File: config.mk
export PLATFORM = ihp-sg13g2
export DESIGN_NAME = sol_core_control_flat
export DESIGN_NICKNAME = d
export VERILOG_FILES = /design/src/rtl/sol_core_control_if.sv /design/src/rtl/sol_core_control.sv /design/src/flat_wrapper.sv
export SDC_FILE = /design/constraint.sdc
export NUM_CORES = 1
export LEC_CHECK = 0
export BUFFER_PORTS_ARGS = -buffer_cell sg13g2_buf_2
export CAP_MARGIN = 30
export CORE_MARGIN = 35
export CORE_UTILIZATION = 48
export DETAILED_ROUTE_END_ITERATION = 10
export PLACE_DENSITY = 0.81
export SYNTH_ARGS = -nofsm -noshare
export SYNTH_HDL_FRONTEND = slang
export SYNTH_SLANG_ARGS = --single-unit
File: constraint.sdc
create_clock -name Clock -period 3.55 [get_ports Clock]
set_input_delay 0.71 -clock Clock [delete_from_list [all_inputs] [get_ports Clock]]
set_output_delay 0.71 -clock Clock [all_outputs]
set_load 0.05 [all_outputs]
File: src/rtl/sol_core_control_if.sv
// Handshake/bus bundle between sol_core_control and the surrounding core.
// The master drives requests into the control unit; the slave is the control unit.
interface sol_core_control_if #(
   parameter int unsigned XLEN    = 32,
   parameter int unsigned NUM_IRQ = 8
);
   logic [NUM_IRQ-1:0] IrqLines;
   logic               RetireValid;
   logic [XLEN-1:0]    InstructionPointer;
   logic               CcrWriteEnable;
   logic [XLEN-1:0]    CcrWriteData;
   logic               ReturnReq;
   logic [XLEN-1:0]    CcrOut;
   logic               Mode;
   logic               Halt;
   logic               Redirect;
   logic [XLEN-1:0]    RedirectTarget;
   logic [XLEN-1:0]    SavedIP;
   logic [NUM_IRQ-1:0] IrqAck;

   modport master (
      output IrqLines, RetireValid, InstructionPointer, CcrWriteEnable, CcrWriteData, ReturnReq,
      input  CcrOut, Mode, Halt, Redirect, RedirectTarget, SavedIP, IrqAck
   );

   modport slave (
      input  IrqLines, RetireValid, InstructionPointer, CcrWriteEnable, CcrWriteData, ReturnReq,
      output CcrOut, Mode, Halt, Redirect, RedirectTarget, SavedIP, IrqAck
   );
endinterface

File: src/rtl/sol_core_control.sv
// sol32 core control unit: CCR, privilege mode, banked return state,
// prioritised interrupt entry/return and halt/wake sequencing.
module sol_core_control #(
   parameter int unsigned     XLEN          = 32,
   parameter int unsigned     NUM_IRQ       = 8,
   parameter logic [XLEN-1:0] VECTOR_BASE   = 32'h0000_0100,
   parameter int unsigned     VECTOR_STRIDE = 16
) (
   input  logic              Clock,
   input  logic              Reset,
   sol_core_control_if.slave bus
);
   typedef enum logic [1:0] {RUN = 2'd0, ENTER = 2'd1, HALTED = 2'd2} state_t;

   state_t             state_r, state_s;
   logic               mode_r, mode_s, saved_mode_r, saved_mode_s, ie_r, ie_s;
   logic               priv_fault_r, priv_fault_s, halt_req_r, halt_req_s;
   logic               redirect_r, redirect_s;
   logic [NUM_IRQ-1:0] mask_r, mask_s, pending_r, pending_s, irq_prev_r, ack_r, ack_s;
   logic [XLEN-1:0]    saved_ip_r, saved_ip_s, target_r, target_s, ccr_s;
   logic [NUM_IRQ-1:0] eligible_s, onehot_s;
   logic [4:0]         idx_s;
   logic               wr_ok_s, ret_ok_s, fault_s, take_s;

   // Next-state, CCR update and redirect/ack pulse generation.
   always_comb begin
      eligible_s = pending_r & mask_r;
      idx_s      = 5'd0;
      for (int i = int'(NUM_IRQ) - 1; i >= 0; i--) begin
         idx_s = eligible_s[i] ? 5'(i) : idx_s;
      end
      onehot_s = NUM_IRQ'(1'b1) << idx_s;

      // A supervisor CCR write or a legal return both hold off interrupt entry.
      wr_ok_s  = bus.CcrWriteEnable & ~mode_r;
      ret_ok_s = (state_r == RUN) & bus.RetireValid & bus.ReturnReq & ~mode_r;
      fault_s  = mode_r & (bus.CcrWriteEnable | (bus.RetireValid & bus.ReturnReq));
      take_s   = (state_r == RUN) & bus.RetireValid & ie_r & (|eligible_s) & ~ret_ok_s & ~wr_ok_s;

      state_s      = state_r;
      mode_s       = mode_r;
      saved_mode_s = saved_mode_r;
      ie_s         = ie_r;
      mask_s       = mask_r;
      priv_fault_s = priv_fault_r | fault_s;
      halt_req_s   = halt_req_r;
      saved_ip_s   = saved_ip_r;
      pending_s    = (pending_r & ~(take_s ? onehot_s : {NUM_IRQ{1'b0}})) | (bus.IrqLines & ~irq_prev_r);
      redirect_s   = 1'b0;
      target_s     = {XLEN{1'b0}};
      ack_s        = {NUM_IRQ{1'b0}};

      if (wr_ok_s) begin
         mode_s       = bus.CcrWriteData[31];
         saved_mode_s = bus.CcrWriteData[30];
         ie_s         = bus.CcrWriteData[29];
         mask_s       = bus.CcrWriteData[NUM_IRQ+7:8];
         priv_fault_s = bus.CcrWriteData[1];
         halt_req_s   = bus.CcrWriteData[0];
      end else begin
         mask_s = mask_r;
      end

      case (state_r)
         RUN: begin
            if (take_s) begin
               state_s      = ENTER;
               saved_ip_s   = bus.InstructionPointer;
               saved_mode_s = mode_r;
               mode_s       = 1'b0;
               ie_s         = 1'b0;
               redirect_s   = 1'b1;
               target_s     = VECTOR_BASE + XLEN'(idx_s) * XLEN'(VECTOR_STRIDE);
               ack_s        = onehot_s;
            end else if (ret_ok_s) begin
               redirect_s = 1'b1;
               target_s   = saved_ip_r;
               mode_s     = saved_mode_r;
               ie_s       = 1'b1;
            end else if (halt_req_r) begin
               state_s = HALTED;
            end else begin
               state_s = RUN;
            end
         end
         ENTER: begin
            state_s = RUN;
         end
         HALTED: begin
            // Wake does not depend on IE; the interrupt is taken later at a boundary.
            if (|eligible_s) begin
               state_s    = RUN;
               halt_req_s = 1'b0;
            end else begin
               state_s = HALTED;
            end
         end
         default: begin
            state_s = RUN;
         end
      endcase
   end

   // State and architectural registers; reset drops any pulse in flight.
   always_ff @(posedge Clock or posedge Reset) begin
      if (Reset) begin
         state_r      <= RUN;
         mode_r       <= 1'b0;
         saved_mode_r <= 1'b0;
         ie_r         <= 1'b0;
         mask_r       <= {NUM_IRQ{1'b0}};
         priv_fault_r <= 1'b0;
         halt_req_r   <= 1'b0;
         saved_ip_r   <= {XLEN{1'b0}};
         pending_r    <= {NUM_IRQ{1'b0}};
         irq_prev_r   <= {NUM_IRQ{1'b0}};
         redirect_r   <= 1'b0;
         target_r     <= {XLEN{1'b0}};
         ack_r        <= {NUM_IRQ{1'b0}};
      end else begin
         state_r      <= state_s;
         mode_r       <= mode_s;
         saved_mode_r <= saved_mode_s;
         ie_r         <= ie_s;
         mask_r       <= mask_s;
         priv_fault_r <= priv_fault_s;
         halt_req_r   <= halt_req_s;
         saved_ip_r   <= saved_ip_s;
         pending_r    <= pending_s;
         irq_prev_r   <= bus.IrqLines;
         redirect_r   <= redirect_s;
         target_r     <= target_s;
         ack_r        <= ack_s;
      end
   end

   // CCR image assembled from its field registers; unmapped bits read zero.
   always_comb begin
      ccr_s                = {XLEN{1'b0}};
      ccr_s[31]            = mode_r;
      ccr_s[30]            = saved_mode_r;
      ccr_s[29]            = ie_r;
      ccr_s[NUM_IRQ+7:8]   = mask_r;
      ccr_s[1]             = priv_fault_r;
      ccr_s[0]             = halt_req_r;
   end

   assign bus.CcrOut         = ccr_s;
   assign bus.Mode           = mode_r;
   assign bus.Halt           = (state_r == HALTED);
   assign bus.Redirect       = redirect_r;
   assign bus.RedirectTarget = target_r;
   assign bus.SavedIP        = saved_ip_r;
   assign bus.IrqAck         = ack_r;
endmodule
File: src/flat_wrapper.sv
// flat-port wrapper written by rule: the top's interface ports become plain ports
module sol_core_control_flat 
#(
   parameter int unsigned     XLEN          = 32,
   parameter int unsigned     NUM_IRQ       = 8,
   parameter logic [XLEN-1:0] VECTOR_BASE   = 32'h0000_0100,
   parameter int unsigned     VECTOR_STRIDE = 16
)
  (Clock, Reset, bus_IrqLines, bus_RetireValid, bus_InstructionPointer, bus_CcrWriteEnable, bus_CcrWriteData, bus_ReturnReq, bus_CcrOut, bus_Mode, bus_Halt, bus_Redirect, bus_RedirectTarget, bus_SavedIP, bus_IrqAck);
  sol_core_control_if #(.XLEN(XLEN), .NUM_IRQ(NUM_IRQ)) bus_i ();
  input  logic Clock;
  input  logic Reset;
  input wire logic [$bits(bus_i.IrqLines)-1:0] bus_IrqLines;
  input wire logic [$bits(bus_i.RetireValid)-1:0] bus_RetireValid;
  input wire logic [$bits(bus_i.InstructionPointer)-1:0] bus_InstructionPointer;
  input wire logic [$bits(bus_i.CcrWriteEnable)-1:0] bus_CcrWriteEnable;
  input wire logic [$bits(bus_i.CcrWriteData)-1:0] bus_CcrWriteData;
  input wire logic [$bits(bus_i.ReturnReq)-1:0] bus_ReturnReq;
  output wire logic [$bits(bus_i.CcrOut)-1:0] bus_CcrOut;
  output wire logic [$bits(bus_i.Mode)-1:0] bus_Mode;
  output wire logic [$bits(bus_i.Halt)-1:0] bus_Halt;
  output wire logic [$bits(bus_i.Redirect)-1:0] bus_Redirect;
  output wire logic [$bits(bus_i.RedirectTarget)-1:0] bus_RedirectTarget;
  output wire logic [$bits(bus_i.SavedIP)-1:0] bus_SavedIP;
  output wire logic [$bits(bus_i.IrqAck)-1:0] bus_IrqAck;
  assign bus_i.IrqLines = bus_IrqLines;
  assign bus_i.RetireValid = bus_RetireValid;
  assign bus_i.InstructionPointer = bus_InstructionPointer;
  assign bus_i.CcrWriteEnable = bus_CcrWriteEnable;
  assign bus_i.CcrWriteData = bus_CcrWriteData;
  assign bus_i.ReturnReq = bus_ReturnReq;
  assign bus_CcrOut = bus_i.CcrOut;
  assign bus_Mode = bus_i.Mode;
  assign bus_Halt = bus_i.Halt;
  assign bus_Redirect = bus_i.Redirect;
  assign bus_RedirectTarget = bus_i.RedirectTarget;
  assign bus_SavedIP = bus_i.SavedIP;
  assign bus_IrqAck = bus_i.IrqAck;
  sol_core_control #(.XLEN(XLEN), .NUM_IRQ(NUM_IRQ), .VECTOR_BASE(VECTOR_BASE), .VECTOR_STRIDE(VECTOR_STRIDE)) u_core (.Clock(Clock), .Reset(Reset), .bus(bus_i));
endmodule
Yosys cells after proc, flatten, opt, wreduce, memory -nomap -nowiden
Index checks and enable logic that the tools add are counted.

Flip-flop bits (word level): 104. Output and inout bits: 107. Word-level logic and storage cells: 77.

Add/subtract/negate cells: 1. Eq/ne operators: 2. Shift operators: 1. Mux-type cells: 36. Bitwise operators: 21. Reductions and logical operators: 3.

Operators with widths (count): $mux 32 (3); $mux 5 (7); $and 8x8->8 (3); $mux 1 (18); $mux 8 (2); $not 8->8 (2); $add 9x9->10 const A (1); $and 1x1->1 (10); $mux 2 (4); $or 8x8->8 (1); $reduce_or 8->1 (1); $shl 1x5->8 const A (1); $pmux 2 s2 (1); $mux 3 (1); $ne 3x3->1 const B (1); $not 1->1 (3); $eq 2x2->1 const B (1); $logic_not 2->1 (1); $or 1x1->1 (2); $reduce_and 2->1 (1).

Longest topological paths before layout
Gate-level depths: netlist of the first run.

Word-level depth: 14. Depth in mapped cells: 8. Gate-level depth less buffers: 5.

Least setup slack after synthesis of the first run
OpenSTA, ideal clock, no wires.

Path kind: input to register. From: input port bus_ReturnReq. To: register u_core.saved_ip_r[23] (netlist: u_core.bus.SavedIP[23]). Library setup time: 0.124 ns. Arrival: 1.474 ns. Data required time: 3.426 ns. Slack: 1.953 ns. Stages on the path: 7. Path buffers: 3. Cells stage by stage: nand2_1 or4_1 buf_1 nand3_1 buf_4 buf_8 mux2_1.

Word-level cells in the longest chain between the ends: 6.

RTL lines: from (decl) (line flat_wrapper.sv:18) `input wire logic [$bits(bus_i.ReturnReq)-1:0] bus_ReturnReq;`; $and 1x1->1 (2 in series) (line sol_core_control.sv:36) `ret_ok_s = (state_r == RUN) & bus.RetireValid & bus.ReturnReq & ~mode_r;`; $not 1->1 (line sol_core_control.sv:38) `take_s = (state_r == RUN) & bus.RetireValid & ie_r & (|eligible_s) & ~ret_ok_s & ~wr_ok_s;`; $and 1x1->1 (2 in series) (line sol_core_control.sv:38); $reduce_and 2->1 (no line); to (signal assigned) (line sol_core_control.sv:114) `saved_ip_r <= {XLEN{1'b0}};`; to (signal assigned) (line sol_core_control.sv:128) `saved_ip_r <= saved_ip_s;`; to (decl) (line sol_core_control.sv:20) `logic [XLEN-1:0] saved_ip_r, saved_ip_s, target_r, target_s, ccr_s;`.

Every way passes these cells. A chain may end at the register's enable or synchronous reset.

Worst setup path in the final report of the first run
From: input port bus_CcrWriteEnable. To: register u_core.saved_ip_r[26] (netlist: u_core.bus.SavedIP[26]).

Word-level cells in the longest chain between the ends: 4.

RTL lines: from (decl) (line flat_wrapper.sv:16) `input wire logic [$bits(bus_i.CcrWriteEnable)-1:0] bus_CcrWriteEnable;`; $and 1x1->1 (line sol_core_control.sv:35) `wr_ok_s = bus.CcrWriteEnable & ~mode_r;`; $not 1->1 (line sol_core_control.sv:38); $and 1x1->1 (line sol_core_control.sv:38); $reduce_and 2->1 (no line).

Every way passes these cells.

==> reports/results.ini, run 1 <==
[run_status]
status=finished with violations
violated_checks=fanout limit

[final_layout]
multi_input_comb_area_um2=1850
utilization=0.612
final_cell_area_um2=9140
final_cells=496
seq_area_um2=5090
num_antenna_cells=0
finalNetCount=567
layout.filler_cells=740
final_layout_size_suffix_gt1_frac=0.337
area_growth_syn_to_layout_pct=24.2

[setup_path]
cp-end-kind=register
crit-reg2reg-launch=u_core.mask_r[0]$_DFFE_PP0P_
top_cell_family_by_delay_on_the_critical_path=simple AND/OR/NAND/NOR gates
worst_path_most_repeated_cell=buf_1
timing.critical_path.slowest_cell_delay_ns=0.37
cpMaxStageDelayCell=nand3_1
top_fanout_value_on_the_critical_path=8
worstPathBufferInverterCount=3
r2r_end=u_core.bus.SavedIP[26]$_DFFE_PP0P_
cp_cell_sequence=buf_2 > nor2b_2 > nor4_2 > nand3_1 > buf_1 > buf_1 > mux2_1
critical_path_arrival_ns=2.11
critical_path_class=in -> reg
cp-start-kind=primary input
rr_worst_depth=6
r2r_slack_ns=1.76
cp_data_required_time_ns=3.76

[yosys]
synth.cell_area_um2=7360
yosysTopAreaCell=dfrbpq_1
synth_seq_cells=104
synth_top_area_share=0.693
yosys-top-cells-area=dfrbpq_1 69%, mux2_1 10%, and2_1 4.4%, buf_1 2.9%, o21ai_1 2.3%
postSynthAreaPerCell_um2=23.6
synth_cells=312
cell_variety_after_synth=26
synth_sequential_area_ratio=0.693
yosysWarningCount=1

[clocking]
cts.sink_count=104
clk_transition_reported_paths_ns=0.04
clock_latency_ns=0.33
postCtsSetupBuffers=0
cts_inserted_buffers=17
clock_tree_from_tritoncts=done
clock_path_buffers=2
cts_hold_buffers=0
htree_num_levels=4
ctsResizeCount=0
cts-root-buf=buf_4

[timing]
achievable-frequency_ghz=0.527
setup_tns_ns=0
final.setup_skew_ns=0.00577
timing.final.crit_period_ns=1.90
setup_viol=0
timing_hold_violations_final=0
fin_crit_sh=0.535
worst_pin_slew_ns=0.340
slew_viol_final=0
number_of_max_fanout_violations_in_the_final_report=1
max_slew_margin=0.865
fin_worst_setup_slack_ns=1.65
rsz0062_at_grt=false

[drt]
dr.first_iter.drc_count=121
detailroute.wirelength.metal3_um=8220
dr_total_vias=2712
detail_route.drc_violations=0
wl_metal2_um=8820
routed_via_density=5.47
route.antenna.remaining_nets=0
wl_metal4_um=281
detail_route.wirelength_um=17400
wl_per_cell_um=35.0
detail_route.first_pass.iterations=4

[power]
power_density_nw_per_um2=450
p_leak_nw=424
power.ir.vdd_worst_v=0.00412

[worst_hold_path]
min_path_type=reg -> reg
worstHoldStart=u_core.irq_prev_r[7]$_DFF_PP0_
hold_path_end=u_core.pending_r[7]$_DFF_PP0_
min_delay_path_depth=1

[placed_design]
dp_hpwl_um=14800
dp_cells=471
place_area_um2=8700
port-buffer-count=145
place.gp.congestion=0.583
pre_cts_slack_ns=1.28

[die]
die_width_um=194
starting_utilization_of_the_core_area=0.493
tap-cell-count=0
chipHeight_um=194
floorplan.core_area_um2=14900
design.portCount=184
core.rowCount=32
die-area_um2=37600

[grt]
largest_net_degree_at_the_start_of_global_routing=17
grt_first_pass_wirelength_um=24100
antenna_violations_before_repair=0
globalRouteTotalUtil=0.0609
globalRouteOverflowTotal=0
number_of_global_route_vias_before_repair=2907

[flow_run]
drv.max_cap_violation_count=0

## synthesized netlist by cell type, drive strengths merged
library cell,instances
nor2,6
a221oi,1
o21ai,19
a21oi,1
nor3,4
dfrbpq,104
buf,34
a21o,2
and4,1
nand3,1
inv,16
and2,36
mux2,42
nand4,3
or4,2
a22oi,8
nand2b,8
tielo,1
nor4,3
nand2,15
nor2b,5
## metrics by stage
stage                     hold slack (ns)  total power [mW]
after floorplan                     0.244              3.13
after global placement              0.248              3.49
after detailed placement            0.256              3.53
after CTS                           0.267              4.15
after global routing                0.289              4.28
final                               0.263              4.11
## registers in the layout, summed over array words and instances (netlist names), 2 cells and up
signal and flops:
u_core.irq_prev_r 8, u_core.bus.IrqAck 8, u_core.pending_r 8, u_core.state_r 2, u_core.bus.RedirectTarget 32, u_core.bus.SavedIP 32
u_core.mask_r 8
## kinds of logic after synthesis
family | share of synthesized area
flops | 0.693
simple gates | 0.106
buf+inv | 0.0555
mux | 0.104
compound gates | 0.0419
other cells | 0.000986
## worst max-delay path by stage
stage / startpoint / end / slack, ns / cells past startpoint
after floorplan: Reset / u_core.bus.IrqAck[0]$_DFF_PP0_ / 0.84 / 1
after global placement: bus_CcrWriteEnable / u_core.bus.SavedIP[7]$_DFFE_PP0P_ / 1.29 / 7
after detailed placement: bus_CcrWriteEnable / u_core.bus.SavedIP[26]$_DFFE_PP0P_ / 1.28 / 7
after CTS: bus_CcrWriteEnable / u_core.bus.SavedIP[26]$_DFFE_PP0P_ / 1.63 / 7
after global routing: bus_CcrWriteEnable / u_core.bus.SavedIP[26]$_DFFE_PP0P_ / 1.52 / 7
final: bus_CcrWriteEnable / u_core.bus.SavedIP[26]$_DFFE_PP0P_ / 1.65 / 7
## metal layers
metal   vias up  GRT usage  part of all wire
Metal2     1205      0.144              0.51
Metal4        4          0             0.016
Metal3       53      0.104              0.47
Metal5        -          0            0.0015
Metal1     1450          -                 -
## layout by cell type, fill, tap and decap left out, drive strengths merged
| master | synthesis | final |
|---|---|---|
| nand4 | 3 | 3 |
| o21ai | 19 | 19 |
| mux2 | 42 | 42 |
| dfrbpq | 104 | 104 |
| or4 | 2 | 2 |
| nor4 | 3 | 3 |
| a221oi | 1 | 1 |
| and4 | 1 | 1 |
| a21o | 2 | 2 |
| nand2 | 15 | 15 |
| nor2 | 6 | 6 |
| inv | 16 | 24 |
| nand2b | 8 | 8 |
| tielo | 1 | 19 |
| buf | 34 | 192 |
| and2 | 36 | 36 |
| nand3 | 1 | 1 |
| nor3 | 4 | 4 |
| a21oi | 1 | 1 |
| nor2b | 5 | 5 |
| a22oi | 8 | 8 |
## worst register-to-register path: cells and delay by family (launching register included)
family                 cells  stage delay, ns
DFF                        1            0.22
buffers and inverters      2            0.47
AOI/OAI and AO/OA          1            0.24
and+or+nand+nor            2            0.53
muxes                      1            0.21
## where the power goes
group,internal [mW],switching (mW)
logic,0.432,0.864
registers,2.04,0.164
clock network,0.346,0.271
total,2.81,1.30
## cell type report
cell class,count,share of cell area
clock buffers,17,0.0429
clock inverters,8,0.00476
inverters,16,0.00973
multi-input cells,157,0.202
flip-flops and latches,104,0.557
tie cells,19,0.0151
repair buffers,175,0.168
Power figures use the tool's default switching activity.
==> run 2, diff against run 1 <==
Clock period 3.55 ns to 1.8 ns, I/O delays scaled along.
==> run 2 against run 1 <==
Net effect:
- the run still ends with fanout limit unresolved
- register-to-register slack got worse by 1.5 ns
- combinational power is 100% higher
- count of clock-buffer cells in the layout unchanged
- via count fell by 1.8%
- critical path depth fell by 2
- first-iteration DRC count grew 0.83%
- final cell count rose by 1.0%
- core utilization rose by 0.58 points
==> reports/results.ini, run 2 (synthesis results as in run 1) <==
[drt]
wl_per_cell_um=34.4  ; -1.7%
detailroute.wirelength.metal3_um=8110  ; -1.4%
detail_route.wirelength_um=17200  ; -0.69%
dr_total_vias=2663  ; -1.8%
wl_metal2_um=8880  ; +0.61%
detail_route.drc_violations=0  ; unchanged
routed_via_density=5.32  ; -2.8%
route.antenna.remaining_nets=0  ; unchanged
dr.first_iter.drc_count=122  ; +0.83%
detail_route.first_pass.iterations=4  ; unchanged
wl_metal4_um=246  ; -12%

[die]
chipHeight_um=194  ; unchanged
die-area_um2=37600  ; unchanged
die_width_um=194  ; unchanged
tap-cell-count=0  ; unchanged
core.rowCount=32  ; unchanged
design.portCount=184  ; unchanged
floorplan.core_area_um2=14900  ; unchanged
starting_utilization_of_the_core_area=0.493  ; unchanged

[timing]
setup_tns_ns=0  ; unchanged
worst_pin_slew_ns=0.342  ; +0.00276 ns
setup_viol=0  ; unchanged
rsz0062_at_grt=false
final.setup_skew_ns=0.00327  ; -0.00250 ns
timing.final.crit_period_ns=1.54
timing_hold_violations_final=0  ; unchanged
fin_crit_sh=0.855
achievable-frequency_ghz=0.650
slew_viol_final=0  ; unchanged
number_of_max_fanout_violations_in_the_final_report=1  ; unchanged
max_slew_margin=0.863  ; -0.00110

[setup_path]
top_fanout_value_on_the_critical_path=8  ; unchanged
worstPathBufferInverterCount=1  ; -2
critical_path_class=reg -> reg
cpMaxStageDelayCell=nand4_1
r2r_slack_ns=0.26  ; -1.50 ns
cp-start-kind=register
crit-reg2reg-launch=u_core.mask_r[0]$_DFFE_PP0P_
rr_worst_depth=5  ; -1
cp_cell_sequence=a22oi_1 > nand4_1 > nand3_1 > buf_1 > mux2_1
top_cell_family_by_delay_on_the_critical_path=simple AND/OR/NAND/NOR gates
cp-end-kind=register
cp_data_required_time_ns=2.02  ; -1.74 ns
timing.critical_path.slowest_cell_delay_ns=0.27  ; -0.10 ns
r2r_end=u_core.bus.SavedIP[2]$_DFFE_PP0P_
critical_path_arrival_ns=1.76  ; -0.35 ns

[power]
power.ir.vdd_worst_v=0.00663  ; +61%
power_density_nw_per_um2=884  ; +96%
p_leak_nw=423  ; about the same

[grt]
globalRouteOverflowTotal=0  ; unchanged
number_of_global_route_vias_before_repair=2898  ; -0.31%
largest_net_degree_at_the_start_of_global_routing=17  ; unchanged
grt_first_pass_wirelength_um=23900  ; -0.69%
globalRouteTotalUtil=0.0608  ; -0.000131
antenna_violations_before_repair=0  ; unchanged

[run_status]
violated_checks=fanout limit
status=finished with violations

[worst_hold_path]
worstHoldStart=bus_IrqLines[7]
min_delay_path_depth=1  ; unchanged
hold_path_end=u_core.irq_prev_r[7]$_DFF_PP0_
min_path_type=in -> reg

[final_layout]
layout.filler_cells=729  ; -1.5%
final_common_cell=buf_2
area_growth_syn_to_layout_pct=25.4
final_cell_mix=146 x buf_2, 104 x dfrbpq_1, 42 x mux2_1, 36 x and2_1, 31 x buf_1
multi_input_comb_area_um2=1850  ; unchanged
final_cell_area_um2=9230  ; +0.95%
num_antenna_cells=0  ; unchanged
final_layout_size_suffix_gt1_frac=0.341  ; +0.00462
finalNetCount=572  ; +0.88%
seq_area_um2=5090  ; unchanged

[clocking]
postCtsSetupBuffers=0  ; unchanged
cts_inserted_buffers=17  ; unchanged
cts_hold_buffers=0  ; unchanged
ctsResizeCount=0  ; unchanged
htree_num_levels=4  ; unchanged
clk_transition_reported_paths_ns=0.04  ; about the same
clock_tree_from_tritoncts=done
cts-root-buf=buf_4
clock_path_buffers=2  ; unchanged
clock_latency_ns=0.33  ; about the same
cts.sink_count=104  ; unchanged

[placed_design]
place.gp.congestion=0.587  ; +0.62%
dp_hpwl_um=14800  ; -0.57%
place_area_um2=8790  ; +1.0%
port-buffer-count=145  ; unchanged

[flow_run]
drv.max_cap_violation_count=0  ; unchanged

run 2: changes by cell type in the layout (fill, tap and decap cells not counted), sizes merged:
| cell | change |
|---|---|
| buf | +5 |
run 2: final cells by class:
class,instances,area share
flip-flops and latches,104,0.552
multi-input cells,157,0.200
repair buffers,180,0.176
clock buffers,17,0.0425
tie cells,19,0.0149
inverters,16,0.00983
clock inverters,8,0.00472
run 2: worst max-delay path by stage:
stage                                      start                           endpoint  cells past startpoint
floorplan                                  Reset     u_core.bus.IrqAck[0]$_DFF_PP0_                      1
global placement                 bus_RetireValid  u_core.bus.SavedIP[9]$_DFFE_PP0P_                      6
detailed placement               bus_RetireValid  u_core.bus.SavedIP[1]$_DFFE_PP0P_                      6
CTS                 u_core.mask_r[0]$_DFFE_PP0P_  u_core.bus.SavedIP[0]$_DFFE_PP0P_                      5
global route        u_core.mask_r[0]$_DFFE_PP0P_  u_core.bus.SavedIP[8]$_DFFE_PP0P_                      5
finish              u_core.mask_r[0]$_DFFE_PP0P_  u_core.bus.SavedIP[2]$_DFFE_PP0P_                      5
run 2: report_power, final:
| group | internal, mW | switching (mW) |
|---|---|---|
| Clock | 0.684 | 0.532 |
| Sequential | 4.01 | 0.328 |
| Combinational | 0.884 | 1.71 |
run 2: through the flow:
| step | utilization | worst slack (ns) | hold slack (ns) | cells | power, mW |
|---|---|---|---|---|---|
| 2_1_floorplan | - | 0.322 | 0.244 | 330 | 6.17 |
| 3_3_place_gp | 0.589 | 0.251 | 0.247 | 476 | 6.93 |
| 3_5_place_dp | 0.589 | 0.214 | 0.261 | 476 | 7.01 |
| 4_1_cts | 0.618 | 0.299 | 0.103 | 501 | 8.22 |
| 5_1_grt | 0.618 | 0.169 | 0.0860 | 501 | 8.46 |
| 6_report | 0.618 | 0.261 | 0.119 | 501 | 8.16 |
run 2: routing by layer:
metal	track usage	part of all wire
Metal4	0.000590	0.014
Metal2	0.144	0.52
Metal3	0.103	0.47
Metal5	0	0
==> run 3, diff against run 2 <==
Settings changed: RECOVER_POWER set to 50.
==> run 3 against run 2 <==
Net effect:
- the flow still finishes with violations (fanout limit)
- via count increased by 0.34%
- sequential share of layout area increased by 0.54 points
- first-iteration DRC count shrank 1.6%
- non-clock buffer count stayed put
- worst hold slack hardly changed
- core utilization down 0.60 points
- die area stayed put
- combinational power about the same
- register-to-register slack better by 0.02 ns
- count of clock-buffer cells in the layout unchanged
- largest cell class unchanged
- largest power group unchanged
==> reports/results.ini, run 3 (synthesis results as in run 1) <==
[final_layout]
final_cell_mix=112 x buf_2, 104 x dfrbpq_1, 65 x buf_1, 42 x mux2_1, 36 x and2_1
multi_input_comb_area_um2=1820  ; -1.4%
finalNetCount=572  ; unchanged
layout.filler_cells=749  ; +2.7%
num_antenna_cells=0  ; unchanged
utilization=0.612  ; -0.00596
area_growth_syn_to_layout_pct=24.2
seq_area_um2=5090  ; unchanged
final_cell_area_um2=9140  ; -0.96%
final_common_cell=buf_2
final_layout_size_suffix_gt1_frac=0.265  ; -0.0758
final_cells=501  ; unchanged

[placed_design]
dp_hpwl_um=14800  ; unchanged
port-buffer-count=145  ; unchanged
place.gp.congestion=0.587  ; unchanged
dp_cells=476  ; unchanged
place_area_um2=8790  ; unchanged

[timing]
hold_slack_ns=0.120  ; +0.000455 ns
achievable-frequency_ghz=0.658  ; +1.2%
setup_viol=0  ; unchanged
fin_crit_sh=0.845  ; -0.0102
max_slew_margin=0.859  ; -0.00462
timing.final.crit_period_ns=1.52  ; -0.0184 ns
timing_hold_violations_final=0  ; unchanged
setup_tns_ns=0  ; unchanged
worst_pin_slew_ns=0.354  ; +0.0116 ns
final.setup_skew_ns=0.00298  ; -0.000291 ns
number_of_max_fanout_violations_in_the_final_report=1  ; unchanged
rsz0062_at_grt=false
slew_viol_final=0  ; unchanged

[setup_path]
critical_path_arrival_ns=1.74  ; -0.02 ns
cp_data_required_time_ns=2.02  ; about the same
timing.critical_path.slowest_cell_delay_ns=0.26  ; about the same
top_fanout_value_on_the_critical_path=8  ; unchanged
critical_path_class=reg -> reg
cp-start-kind=register
cp_cell_sequence=a22oi_1 > nand4_1 > nand3_1 > buf_1 > mux2_1
cpMaxStageDelayCell=nand4_1
rr_worst_depth=5  ; unchanged
cp-end-kind=register

[clocking]
clock_latency_ns=0.33  ; about the same
postCtsSetupBuffers=0  ; unchanged
clk_transition_reported_paths_ns=0.04  ; about the same
clock_tree_from_tritoncts=done
cts.sink_count=104  ; unchanged
cts-root-buf=buf_4
clock_path_buffers=2  ; unchanged
cts_inserted_buffers=17  ; unchanged
cts_hold_buffers=0  ; unchanged
ctsResizeCount=0  ; unchanged
htree_num_levels=4  ; unchanged

[die]
chipHeight_um=194  ; unchanged
tap-cell-count=0  ; unchanged
core.rowCount=32  ; unchanged
design.portCount=184  ; unchanged
die_width_um=194  ; unchanged
starting_utilization_of_the_core_area=0.493  ; unchanged
floorplan.core_area_um2=14900  ; unchanged
die-area_um2=37600  ; unchanged

[flow_run]
drv.max_cap_violation_count=0  ; unchanged

[power]
share_of_power_burned_in_the_clock_network=0.149  ; about the same
power.ir.vdd_worst_v=0.0123  ; +85%
power_density_nw_per_um2=889  ; +0.56%
seq_power_share=0.534  ; +0.002
p_comb_frac=0.317  ; about the same
psw_mw=2.56  ; -0.50%
p_leak_nw=423  ; about the same
internal_power_summed_over_all_cells_mw=5.56  ; -0.37%
switching_share=0.315  ; about the same

[grt]
use_metal3=0.103  ; unchanged
grt_first_pass_wirelength_um=23900  ; unchanged
busiest_layer=Metal2
number_of_global_route_vias_before_repair=2898  ; unchanged
use_metal4=0.000590  ; unchanged
grt_util_metal2=0.144  ; unchanged
globalRouteTotalUtil=0.0608  ; unchanged
largest_net_degree_at_the_start_of_global_routing=17  ; unchanged
globalRouteOverflowTotal=0  ; unchanged
antenna_violations_before_repair=0  ; unchanged

[drt]
dr.first_iter.drc_count=120  ; -1.6%
dr_total_vias=2672  ; +0.34%
detail_route.drc_violations=0  ; unchanged
detail_route.wirelength_um=17200  ; -0.22%
routed_via_density=5.33  ; +0.34%
wl_per_cell_um=34.3  ; -0.22%
route.antenna.remaining_nets=0  ; unchanged
detail_route.first_pass.iterations=4  ; unchanged

[run_status]
status=finished with violations
violated_checks=fanout limit

[worst_hold_path]
min_path_type=in -> reg
min_delay_path_depth=1  ; unchanged

[run 3: changes by cell type in the layout (fill, tap and decap cells not counted)]
| cell | change |
|---|---|
| nor4_1 | +2 |
| nor2b_1 | +1 |
| nor2b_2 | -1 |
| inv_1 | +1 |
| buf_1 | +34 |
| nor4_2 | -2 |
| inv_2 | -1 |
| buf_2 | -34 |
[run 3: power by group through the flow]
stage / combinational (mW) / clock (mW) / sequential (mW)
detailed placement: 2.62 / 0 / 4.39
finish: 2.57 / 1.21 / 4.34
global placement: 2.58 / 0 / 4.35
floorplan: 0.963 / 0 / 5.21
global route: 2.72 / 1.31 / 4.40
CTS: 2.63 / 1.25 / 4.35
[run 3: path summary, 6_finish.rpt]
kind | startpoint | endpoint | slack, ns
worst max-delay path | u_core.mask_r[0]$_DFFE_PP0P_ | u_core.bus.SavedIP[2]$_DFFE_PP0P_ | 0.28
worst min-delay path | bus_IrqLines[5] | u_core.irq_prev_r[5]$_DFF_PP0_ | 0.12
worst max register to register | u_core.mask_r[0]$_DFFE_PP0P_ | u_core.bus.SavedIP[2]$_DFFE_PP0P_ | 0.28
worst min register to register | u_core.irq_prev_r[7]$_DFF_PP0_ | u_core.pending_r[7]$_DFF_PP0_ | 0.27
max in group asynchronous | Reset | u_core.bus.SavedIP[9]$_DFFE_PP0P_ | 1.00
min in group asynchronous | Reset | u_core.bus.RedirectTarget[18]$_DFF_PP0_ | 0.46
[run 3: through the flow]
stage	power (mW)	setup slack, ns
CTS	8.22	0.299
global placement	6.93	0.251
global route	8.44	0.169
floorplan	6.17	0.322
finish	8.12	0.280
detailed placement	7.01	0.214
[run 3: final cells by class]
| cell class | count | area share |
|---|---|---|
| clock buffer | 17 | 0.0429 |
| clock inverter | 8 | 0.00477 |
| inverter | 16 | 0.00973 |
| multi-input combinational | 157 | 0.199 |
| sequential | 104 | 0.558 |
| tie | 19 | 0.0151 |
| timing repair buffer | 180 | 0.171 |
[run 3: critical path, delay by kind of cell (launching register included)]
family | cells | cell delay, ns
flip-flops | 1 | 0.21
buffers and inverters | 1 | 0.26
multiplexers | 1 | 0.21
AND/OR/NAND/NOR | 2 | 0.50
AO/OA/AOI/OAI | 1 | 0.23
[run 3: per-layer routing]
layer	part of all wire	wire length, um	vias to the layer above
Metal1	-	-	1458
Metal2	0.52	8870	1166
Metal3	0.47	8090	46
Metal4	0.013	230	2
Metal5	0.00023	4	-
